<file path="config.mk">
export PLATFORM = asap7
export DESIGN_NAME = video_port_arbiter
export DESIGN_NICKNAME = d
export VERILOG_FILES = /design/src/rtl/video_port_arbiter.sv
export SDC_FILE = /design/constraint.sdc
export NUM_CORES = 1
export LEC_CHECK = 0
export ABC_AREA = 1
export BUFFER_PORTS_ARGS = -buffer_cell BUFx2_ASAP7_75t_R
export CORE_UTILIZATION = 45
export CORNER = WC
export DETAILED_ROUTE_END_ITERATION = 10
export PLACE_DENSITY = 0.81
export SYNTH_ARGS = -nofsm -noshare
export SYNTH_HDL_FRONTEND = slang
export SYNTH_SLANG_ARGS = --single-unit
export TNS_END_PERCENT = 5
</file>
<file path="constraint.sdc">
# times in ps, capacitances in fF
create_clock -name clk -period 585 [get_ports clk]
set_clock_uncertainty 20 [all_clocks]
set_input_delay 29.25 -clock clk [delete_from_list [all_inputs] [get_ports clk]]
set_output_delay 29.25 -clock clk [all_outputs]
set_load 0.5 [all_outputs]
</file>
<file path="src/rtl/video_port_arbiter.sv">
// Video framebuffer port-1 arbiter: shares the DPRAM write/read port between
// a CPU bus requester and a built-in fill engine using round-robin grants.
module video_port_arbiter #(
   parameter int Bufsz  = 640 * 480 / 32,
   parameter int Awidth = 14
) (
   input  logic              clk,
   input  logic              rst_n,
   input  logic              cpuReq_i,
   input  logic              cpuWe_i,
   input  logic [Awidth-1:0] cpuAddr_i,
   input  logic [31:0]       cpuWdata_i,
   input  logic [3:0]        cpuWsel_i,
   output logic              cpuAck_o,
   output logic [31:0]       cpuRdata_o,
   output logic              cpuRvalid_o,
   input  logic              fillStart_i,
   input  logic [Awidth-1:0] fillAddr_i,
   input  logic [Awidth-1:0] fillCount_i,
   input  logic [31:0]       fillPattern_i,
   output logic              fillBusy_o,
   output logic              fillDone_o,
   output logic [Awidth-1:0] ramAddr_o,
   output logic [31:0]       ramIn_o,
   output logic [3:0]        ramWSel_o,
   input  logic [31:0]       ramOut_i
);

   localparam logic [Awidth-1:0] BufszW    = Awidth'(Bufsz);
   localparam logic [Awidth-1:0] BufszLast = Awidth'(Bufsz - 1);

   typedef enum logic {StIdle, StFill} state_e;

   state_e              state_q;
   logic [Awidth-1:0]   fillAddr_q;
   logic [Awidth-1:0]   fillAddr_d;
   logic [Awidth-1:0]   remaining_q;
   logic [31:0]         pattern_q;
   logic                fillBusy_q;
   logic                fillDone_q;
   logic                lastCpu_q;

   logic [Awidth-1:0]   ramAddr_q;
   logic [31:0]         ramIn_q;
   logic [3:0]          ramWSel_q;
   logic                rdPend_q;
   logic                rdOob_q;
   logic                rvalid_q;
   logic                rvalidOob_q;

   logic                cpuGrant;
   logic                fillGrant;
   logic                cpuOob;
   logic [Awidth-1:0]   fillStartAddr;

   // Round-robin grant decision; the CPU always wins while no fill is running
   always_comb begin
      cpuGrant      = 1'b0;
      fillGrant     = 1'b0;
      cpuOob        = (cpuAddr_i >= BufszW);
      fillAddr_d    = (fillAddr_q == BufszLast) ? '0 : fillAddr_q + 1'b1;
      fillStartAddr = (fillAddr_i >= BufszW) ? fillAddr_i - BufszW : fillAddr_i;
      if (state_q == StIdle) begin
         cpuGrant = cpuReq_i;
      end else if (!cpuReq_i) begin
         fillGrant = 1'b1;
      end else begin
         cpuGrant  = !lastCpu_q;
         fillGrant = lastCpu_q;
      end
   end

   // Fill engine FSM: latches the job, walks the word range and flags completion
   always_ff @(posedge clk or negedge rst_n) begin
      if (!rst_n) begin
         state_q     <= StIdle;
         fillAddr_q  <= '0;
         remaining_q <= '0;
         pattern_q   <= '0;
         fillBusy_q  <= 1'b0;
         fillDone_q  <= 1'b0;
         lastCpu_q   <= 1'b0;
      end else begin
         fillDone_q <= 1'b0;
         if (cpuGrant) begin
            lastCpu_q <= 1'b1;
         end else if (fillGrant) begin
            lastCpu_q <= 1'b0;
         end
         case (state_q)
            StIdle: begin
               if (fillStart_i) begin
                  if (fillCount_i == '0) begin
                     fillDone_q <= 1'b1;
                  end else begin
                     state_q     <= StFill;
                     fillBusy_q  <= 1'b1;
                     fillAddr_q  <= fillStartAddr;
                     remaining_q <= fillCount_i;
                     pattern_q   <= fillPattern_i;
                  end
               end
            end
            StFill: begin
               if (fillGrant) begin
                  fillAddr_q  <= fillAddr_d;
                  remaining_q <= remaining_q - 1'b1;
                  if (remaining_q == Awidth'(1)) begin
                     state_q    <= StIdle;
                     fillBusy_q <= 1'b0;
                     fillDone_q <= 1'b1;
                  end
               end
            end
            default: state_q <= StIdle;
         endcase
      end
   end

   // Registered DPRAM port drive plus the two-stage CPU read-return pipeline
   always_ff @(posedge clk or negedge rst_n) begin
      if (!rst_n) begin
         ramAddr_q   <= '0;
         ramIn_q     <= '0;
         ramWSel_q   <= '0;
         rdPend_q    <= 1'b0;
         rdOob_q     <= 1'b0;
         rvalid_q    <= 1'b0;
         rvalidOob_q <= 1'b0;
      end else begin
         ramWSel_q   <= '0;
         rdPend_q    <= cpuGrant && !cpuWe_i;
         rdOob_q     <= cpuOob;
         rvalid_q    <= rdPend_q;
         rvalidOob_q <= rdOob_q;
         if (cpuGrant) begin
            ramAddr_q <= cpuAddr_i;
            if (cpuWe_i) begin
               ramIn_q   <= cpuWdata_i;
               ramWSel_q <= cpuOob ? 4'b0000 : cpuWsel_i;
            end
         end else if (fillGrant) begin
            ramAddr_q <= fillAddr_q;
            ramIn_q   <= pattern_q;
            ramWSel_q <= 4'b1111;
         end
      end
   end

   assign cpuAck_o    = cpuGrant;
   assign cpuRvalid_o = rvalid_q;
   assign cpuRdata_o  = (rvalid_q && !rvalidOob_q) ? ramOut_i : 32'h0;
   assign fillBusy_o  = fillBusy_q;
   assign fillDone_o  = fillDone_q;
   assign ramAddr_o   = ramAddr_q;
   assign ramIn_o     = ramIn_q;
   assign ramWSel_o   = ramWSel_q;

endmodule

</file>
# Word-level counts from Yosys, hierarchy flattened

Cells that the tools add are included.
W data, S select, Z words.

Register bits after elaboration: 118
Word-level logic and storage cells: 80
Input port bits: 147
Output and inout bits: 86

Reductions and logical operators: 11
Equal/unequal tests: 7
Bitwise operators: 2
Muxes and demuxes: 41
Add/subtract/negate cells: 3
$lt $le $gt $ge: 2

Operator list:

| operator                 | count |
|---|---|
| $mux W14                 | 10 |
| $mux W32                 | 4 |
| $pmux W14 S2             | 2 |
| $ge A14 B14 Y1 const B   | 2 |
| $mux W1                  | 18 |
| $mux W4                  | 4 |
| $add A14 B1 Y14 const B  | 1 |
| $eq A14 B1 Y1 const B    | 1 |
| $eq A14 B14 Y1 const B   | 1 |
| $logic_not A14 Y1        | 1 |
| $sub A14 B1 Y14 const B  | 1 |
| $sub A14 B14 Y14 const B | 1 |
| $ne A2 B2 Y1 const B     | 3 |
| $pmux W1 S2              | 3 |
| $reduce_and A3 Y1        | 2 |
| $ne A2 B1 Y1 const B     | 2 |
| $reduce_and A4 Y1        | 1 |
| $logic_not A1 Y1         | 3 |
| $logic_and A1 B1 Y1      | 2 |
| $not A1 Y1               | 2 |
| $reduce_and A2 Y1        | 1 |
| $reduce_bool A2 Y1       | 1 |

# Longest topological paths before layout

Gate-level depths: netlist of run 1.

Depth in word-level cells: 5
Depth in mapped cells: 10
Gate-level depth less buffers: 8

# Least setup slack after synthesis of run 1

No wires, ideal clock.

Path kind: register to register
From: register remaining_q[0]
To: register remaining_q[9]
Cell stages (with the launch flop): 8
Library setup time: 37.4 ps
Period minus slack after synthesis: 431.8 ps
Slack: 153.2 ps
Path buffers: 0
Required time: 527.6 ps
Arrival: 374.4 ps
Cells stage by stage: DFFASRHQNx1 > NAND2x1 > NOR2x1 > NAND2x1 > NOR2x1 > XOR2x2 > NOR2x1 > OAI21x1

Longest elaborated chain between the ends: 3

RTL lines:

| element                | line | source |
|---|---|---|
| start, declared        | 37   | `logic [Awidth-1:0] remaining_q;` |
| start signal, assigned | 99   | `remaining_q <= fillCount_i;` |
| start signal, assigned | 107  | `remaining_q <= remaining_q - 1'b1;` |
| $sub A14 B1 Y14        | 107  |  |
| $mux W14               | 105  | `if (fillGrant) begin` |
| $pmux W14 S2           | 90   | `case (state_q)` |

No other way between the ends. The select of a mux whose other input is x is not followed.
A chain may end at the register's enable or synchronous reset.

# Worst setup path in the final report of run 1

From: register state_q
To: register remaining_q[12]

Longest elaborated chain between the ends: 3
Elaborated cells between the ends (all ways): 7
Classes of those cells: 3 x eq/ne; 2 x mux; 1 x bitwise; 1 x reduce/logical

RTL lines:

| element                                                              | line | source |
|---|---|---|
| start, declared                                                      | 34   | `state_e state_q;` |
| start signal, assigned                                               | 76   | `state_q <= StIdle;` |
| start signal, assigned                                               | 96   | `state_q <= StFill;` |
| start signal, assigned                                               | 109  | `state_q <= StIdle;` |
| $mux W1 / $not A1 Y1 (equally long branches)                         | --   |  |
| $ne A2 B1 Y1 (no source line) / $ne A2 B2 Y1 (equally long branches) | --   |  |
| $reduce_and A3 Y1 (no source line)                                   | --   |  |

Several ways; a longest one is shown, not always the timed one.

==> impl_metrics.ini, run 1 <==
[outcome]
status = finished with violations
violations = hold timing

[routing]
wirelength_mm = 3.07
drt_iter0_drc = 154
vias_per_cell = 6.29
first_pass_iters = 4
drc = 0
post_drt_wl_per_cell_um = 1.92
vias = 10000
ant_nets = 0

[setup_path]
crit_slowest_cell = DFFASRHQNx1
end_kind = register
path_class = reg2reg
cp_max_fo = 15
cp-start-kind = register
crit_family = buffers and inverters
crit_chain = INVx2, AND2x4, INVx2, NAND2x2, BUFx3, OAI21x1, BUFx2, OAI21x1, BUFx2
reg2reg_setup_slack_ps = 32
crit_buf_inv = 5
cp_data_arrival_time_ps = 625
worstSetupStartpoint = state_q
worst-path-stages = 9
ff2ff_path_depth = 9
r2r_start = state_q
critical_path.max_stage_delay_ps = 109
required_ps = 657

[clocking]
clockRootBuffer = BUFx4
cts_tree = built
cts_made_buffers = 17
clock_latency_ps = 125
htree_levels = 4
cts_max_path_buffers = 2
cts_sinks = 118
path_clk_slew_ps = 24

[logic_synthesis]
ys_warn_count = 1
avgSynthCellArea_sq_um = 0.140
ys_seq_area_frac = 0.428
synth_area_sq_um = 104
ys_types = 35
synthArstFlopShare = 1.00
ys.flop_type = DFFASRHQNx1
synth_seq_cells = 118
syn_inst = 746

[timing]
relSlewSlack = 0.214
grt_setup_unrepaired = no
holdWs_ps = -0.685
report.final.slew_viol_count = 0
finalHoldViolCount = 1
tns_ps = 0
layout_min_cycle_time_ps = 553
setup_viol = 0
worst_slack_ps = 31.8
period_share = 0.946
worstMarginPinSlew_ps = 251
max_freq_mhz = 1810

[grt]
overflow = 0
grt_pass1_wl_mm = 4.30
grt_pass1_vias = 8811
grt_usage = 0.111
grt_max_degree = 81

[min_path]
hold_path.startpoint = fillCount_i[10]
holdPathStages = 7
hp-class = in2reg

[floorplanning]
ios = 233
fp.coreArea_sq_um = 229
std_cell_rows = 56
die_x_um = 17.2
die_area_sq_um = 297
start_util = 0.455
die_y_um = 17.2

[layout]
final_nets = 1620
fin_area_sq_um = 161
syn_to_final_growth_pct = 54.4
layout-drive-gt1-share = 0.511
instances_no_fill = 1598
postLayoutCoreUtil = 0.703
diodes = 0

[pwr]
p_leak_nw = 1700
vdd_drop_max_uv = 2530
p_comb_frac = 0.482
clkPwrFrac = 0.190
p_seq_frac = 0.328
p_sw_frac = 0.374
p_switching_mw = 0.404
intPower_mw = 0.676
power_density_nw_per_um2 = 6710
power_mw = 1.08

[placed_design]
routabilityCongestion = 0.557
place_ws_ps = 81.8
numPlacedInstances = 1172
port_buffers = 232
placed_area_sq_um = 126
place_hpwl_mm = 1.81

[job]
drv_cap = 0
[cells by family (layout without fill, tap and decap cells)]
| kind of cell | Yosys count | count (layout) | synth area share |
|---|---|---|---|
| flip-flops | 118 | 118 | 0.428 |
| AND/OR/NAND/NOR | 249 | 249 | 0.221 |
| AO/OA/AOI/OAI | 220 | 220 | 0.244 |
| buffers and inverters | 149 | 772 | 0.0926 |
| XOR/XNOR | 9 | 9 | 0.0138 |
| other | 1 | 118 | 0.000419 |
[per-layer routing]
metal,up-vias,routed length [um],part of all wire,global-route usage
M7,-,0,0,0
M2,5226,954,0.31,0.249
M1,3788,-,-,-
M5,0,134,0.044,0.0367
M4,144,375,0.12,0.0357
M6,0,0,0,0
M3,889,1600,0.52,0.222
[power by group through the flow]
stage / sequential (mW) / clock [mW] / combinational, mW
2_1_floorplan: 0.342 / 0 / 0.351
3_3_place_gp: 0.354 / 0 / 0.416
3_5_place_dp: 0.355 / 0 / 0.423
4_1_cts: 0.351 / 0.207 / 0.484
5_1_grt: 0.358 / 0.213 / 0.546
6_report: 0.355 / 0.206 / 0.522
[flip-flops by register name, summed over array words and instances, names as in the netlist, 4 cells and up]
signal,count
pattern_q,32
ramWSel_o,4
ramAddr_o,14
ramIn_o,32
remaining_q,14
fillAddr_q,14
[worst reg2reg max path, stage by stage, from the launching register on]
cell and delay, ps:
DFFASRHQNx1 109, INVx2 45, AND2x4 59, INVx2 31, NAND2x2 59, BUFx3 79
OAI21x1 30, BUFx2 40, OAI21x1 18, BUFx2 30
[path summary, 6_finish.rpt]
path,endpoint
setup / recovery,remaining_q[12]
hold / removal,remaining_q[10]
setup reg to reg,remaining_q[12]
hold reg to reg,rvalidOob_q
max in group asynchronous,fillDone_o
min in group asynchronous,remaining_q[5]
[cell usage in the layout, fill, tap and decap left out, drive strengths merged, types with 10 or more instances in the layout]
cell type    n
AND2        16
AND3        45
AO21        98
AOI21       25
AOI211      33
BUF        663
DFFASRHQN  118
INV        104
NAND2       44
NOR2       124
OA21        10
OAI21       29
TIEHI      118
[cell type report]
type	instances	area, sq um
fillers	935	68.2
multi-input cells	478	50.0
repair buffers	646	47.7
flip-flops and latches	118	44.7
tie cells	118	5.16
inverters	94	4.20
clock buffers	17	3.37
well taps	112	3.27
clock inverters	15	2.73
[timing repair]
item | 4_1_cts | 5_1_grt
setup buffers | 1 | 0
hold buffers | 242 | 151
hold endpoints to repair | 196 | 90
setup endpoints to repair | 1 | 0
[cells in the mapped netlist, types with 3 or more instances]
library cell	n	area (sq um)
NOR2x2	3	0.437
BUFx6f	8	1.17
AOI22x1	9	1.31
OAI22x1	5	0.729
XOR2x2	7	1.12
NAND3x1	8	1.28
INVx1	90	3.94
AOI211x1	33	5.77
BUFx3	6	0.525
INVx2	3	0.175
OAI21x1	29	3.38
AND3x1	45	3.94
AO32x1	9	1.05
OA21x2	10	1.02
AND2x2	15	1.31
BUFx2	36	2.62
BUFx12f	4	1.05
NOR3x1	4	0.642
DFFASRHQNx1	118	44.7
AOI21x1	25	2.92
OR3x1	4	0.350
AO21x2	32	3.27
NAND2x1	42	3.67
AO21x1	66	5.77
NOR2x1	121	10.6
Note: power is estimated with default switching activity, not from simulation.
==> run 2, diff against run 1 <==
- PLACE_DENSITY: 0.81 -> default
- PLACE_DENSITY_LB_ADDON: default -> 0.25
==> run 2 against run 1 <==
Wire length fell by 7.1%. Highest routed layer unchanged. Setup slack got worse by 4.4 ps. Cell area shrank 0.27%. Critical path depth is the same. The run now ends clean. Critical endpoint is now remaining_q[9]. Core utilization decreased by 0.19 points. Flip-flop and latch count unchanged. First-iteration DRC count up 23%. Combinational power shrank 1%. Non-clock buffer count grew 1. Total power shrank 1.5%. Global-route usage decreased by 0.41 points. Maximum frequency is 0.79% lower.
==> impl_metrics.ini, run 2 (synthesis gave the netlist of run 1 again) <==
[outcome]
status = finished clean

[grt]
grt_usage = 0.107
grt_max_degree = 73
overflow = 0
grt_pass1_vias = 8503
grt_pass1_wl_mm = 4.15

[layout]
final_common_cell = BUFx2
num-fill-cells = 1117
final_nets = 1621
final_cell_mix = BUFx2, NOR2x1, DFFASRHQNx1, TIEHIx1, INVx1
diodes = 0
syn_to_final_growth_pct = 53.9
layout-drive-gt1-share = 0.511

[routing]
wirelength_mm = 2.85
drc = 0
vias = 9877
post_drt_wl_per_cell_um = 1.78
ant_nets = 0
first_pass_iters = 4
drt_iter0_drc = 190
vias_per_cell = 6.18

[pwr]
p_sw_frac = 0.365
p_leak_nw = 1700
p_comb_frac = 0.485
vdd_drop_max_uv = 2480
intPower_mw = 0.675
clkPwrFrac = 0.185
power_density_nw_per_um2 = 6630
power_mw = 1.07
p_switching_mw = 0.389
p_seq_frac = 0.330

[setup_path]
cp_data_arrival_time_ps = 628
cp-start-kind = register
cp_max_fo = 19
required_ps = 655
ff2ff_path_depth = 9
path_class = reg2reg
end_kind = register

[floorplanning]
die_y_um = 17.2
fp.coreArea_sq_um = 229
die_area_sq_um = 297
ios = 233
std_cell_rows = 56
die_x_um = 17.2
start_util = 0.455

[timing]
max_freq_mhz = 1790
setup_viol = 0
tns_ps = 0
relSlewSlack = 0.334
grt_setup_unrepaired = no
report.final.slew_viol_count = 0
layout_min_cycle_time_ps = 558
worstMarginPinSlew_ps = 213
finalHoldViolCount = 0
period_share = 0.953
worst_slack_ps = 27.4

[clocking]
path_clk_slew_ps = 24
cts_sinks = 118
clockRootBuffer = BUFx4
cts_made_buffers = 17
clock_latency_ps = 124
cts_max_path_buffers = 2
htree_levels = 4
cts_tree = built

[placed_design]
port_buffers = 232
place_hpwl_mm = 1.79
routabilityCongestion = 0.543
place_ws_ps = 88.6

[min_path]
hp-class = in2reg
holdPathStages = 5

[job]
drv_cap = 0
-- run 2: cell type report --
cell class	count	area, sq um	share of cell area
tie cells	118	5.16	0.0321
well taps	112	3.27	0.0203
inverters	94	4.20	0.0261
repair buffers	647	47.9	0.298
flip-flops and latches	118	44.7	0.278
clock inverters	15	2.10	0.0131
multi-input cells	478	50.0	0.311
clock buffers	17	3.37	0.0210
-- run 2: worst paths after layout --
check,from,endpoint,slack [ps]
worst max-delay path,state_q,remaining_q[9],27
worst min-delay path,fillCount_i[4],remaining_q[4],7
worst max register to register,state_q,remaining_q[9],27
worst min register to register,rdPend_q,cpuRvalid_o,41
max in group asynchronous,rst_n,pattern_q[1],431
min in group asynchronous,rst_n,ramIn_o[8],21
-- run 2: metrics by stage --
stage,util,cell area (sq um),hold WS (ps),instances
floorplan,-,110,-19.0,863
global placement,0.551,126,31.2,1171
detailed placement,0.551,126,32.0,1171
CTS,0.652,150,-60.1,1445
global route,0.701,161,0.435,1599
finish,0.701,161,7.11,1599
-- run 2: repair_timing --
item | in CTS | in global routing
setup buffers | 0 | 0
hold endpoints to repair | 187 | 84
hold buffers | 242 | 155
setup endpoints to repair | 0 | 1
-- run 2: worst max-delay path, cell delays in order (launching register included) --
cell and delay [ps]:
DFFASRHQNx1 109, INVx2 44, AND2x4 59, INVx2 30
NAND2x2 81, BUFx6f 67, OAI21x1 22, BUFx2 37
OAI21x1 16, BUFx2 29
-- run 2: routing by layer --
metal,global-route usage,wire length [um],vias to the layer above
M7,0,0,-
M1,-,-,3790
M5,0.0298,121,0
M2,0.249,1020,5232
M6,0,0,0
M3,0.212,1410,713
M4,0.0323,299,142
-- run 2: power groups by stage --
stage               logic, mW  clock network, mW  registers, mW
floorplan               0.351                  0          0.342
global placement        0.420                  0          0.353
detailed placement      0.423                  0          0.354
CTS                     0.485              0.199          0.350
global route            0.542              0.206          0.355
finish                  0.516              0.198          0.352
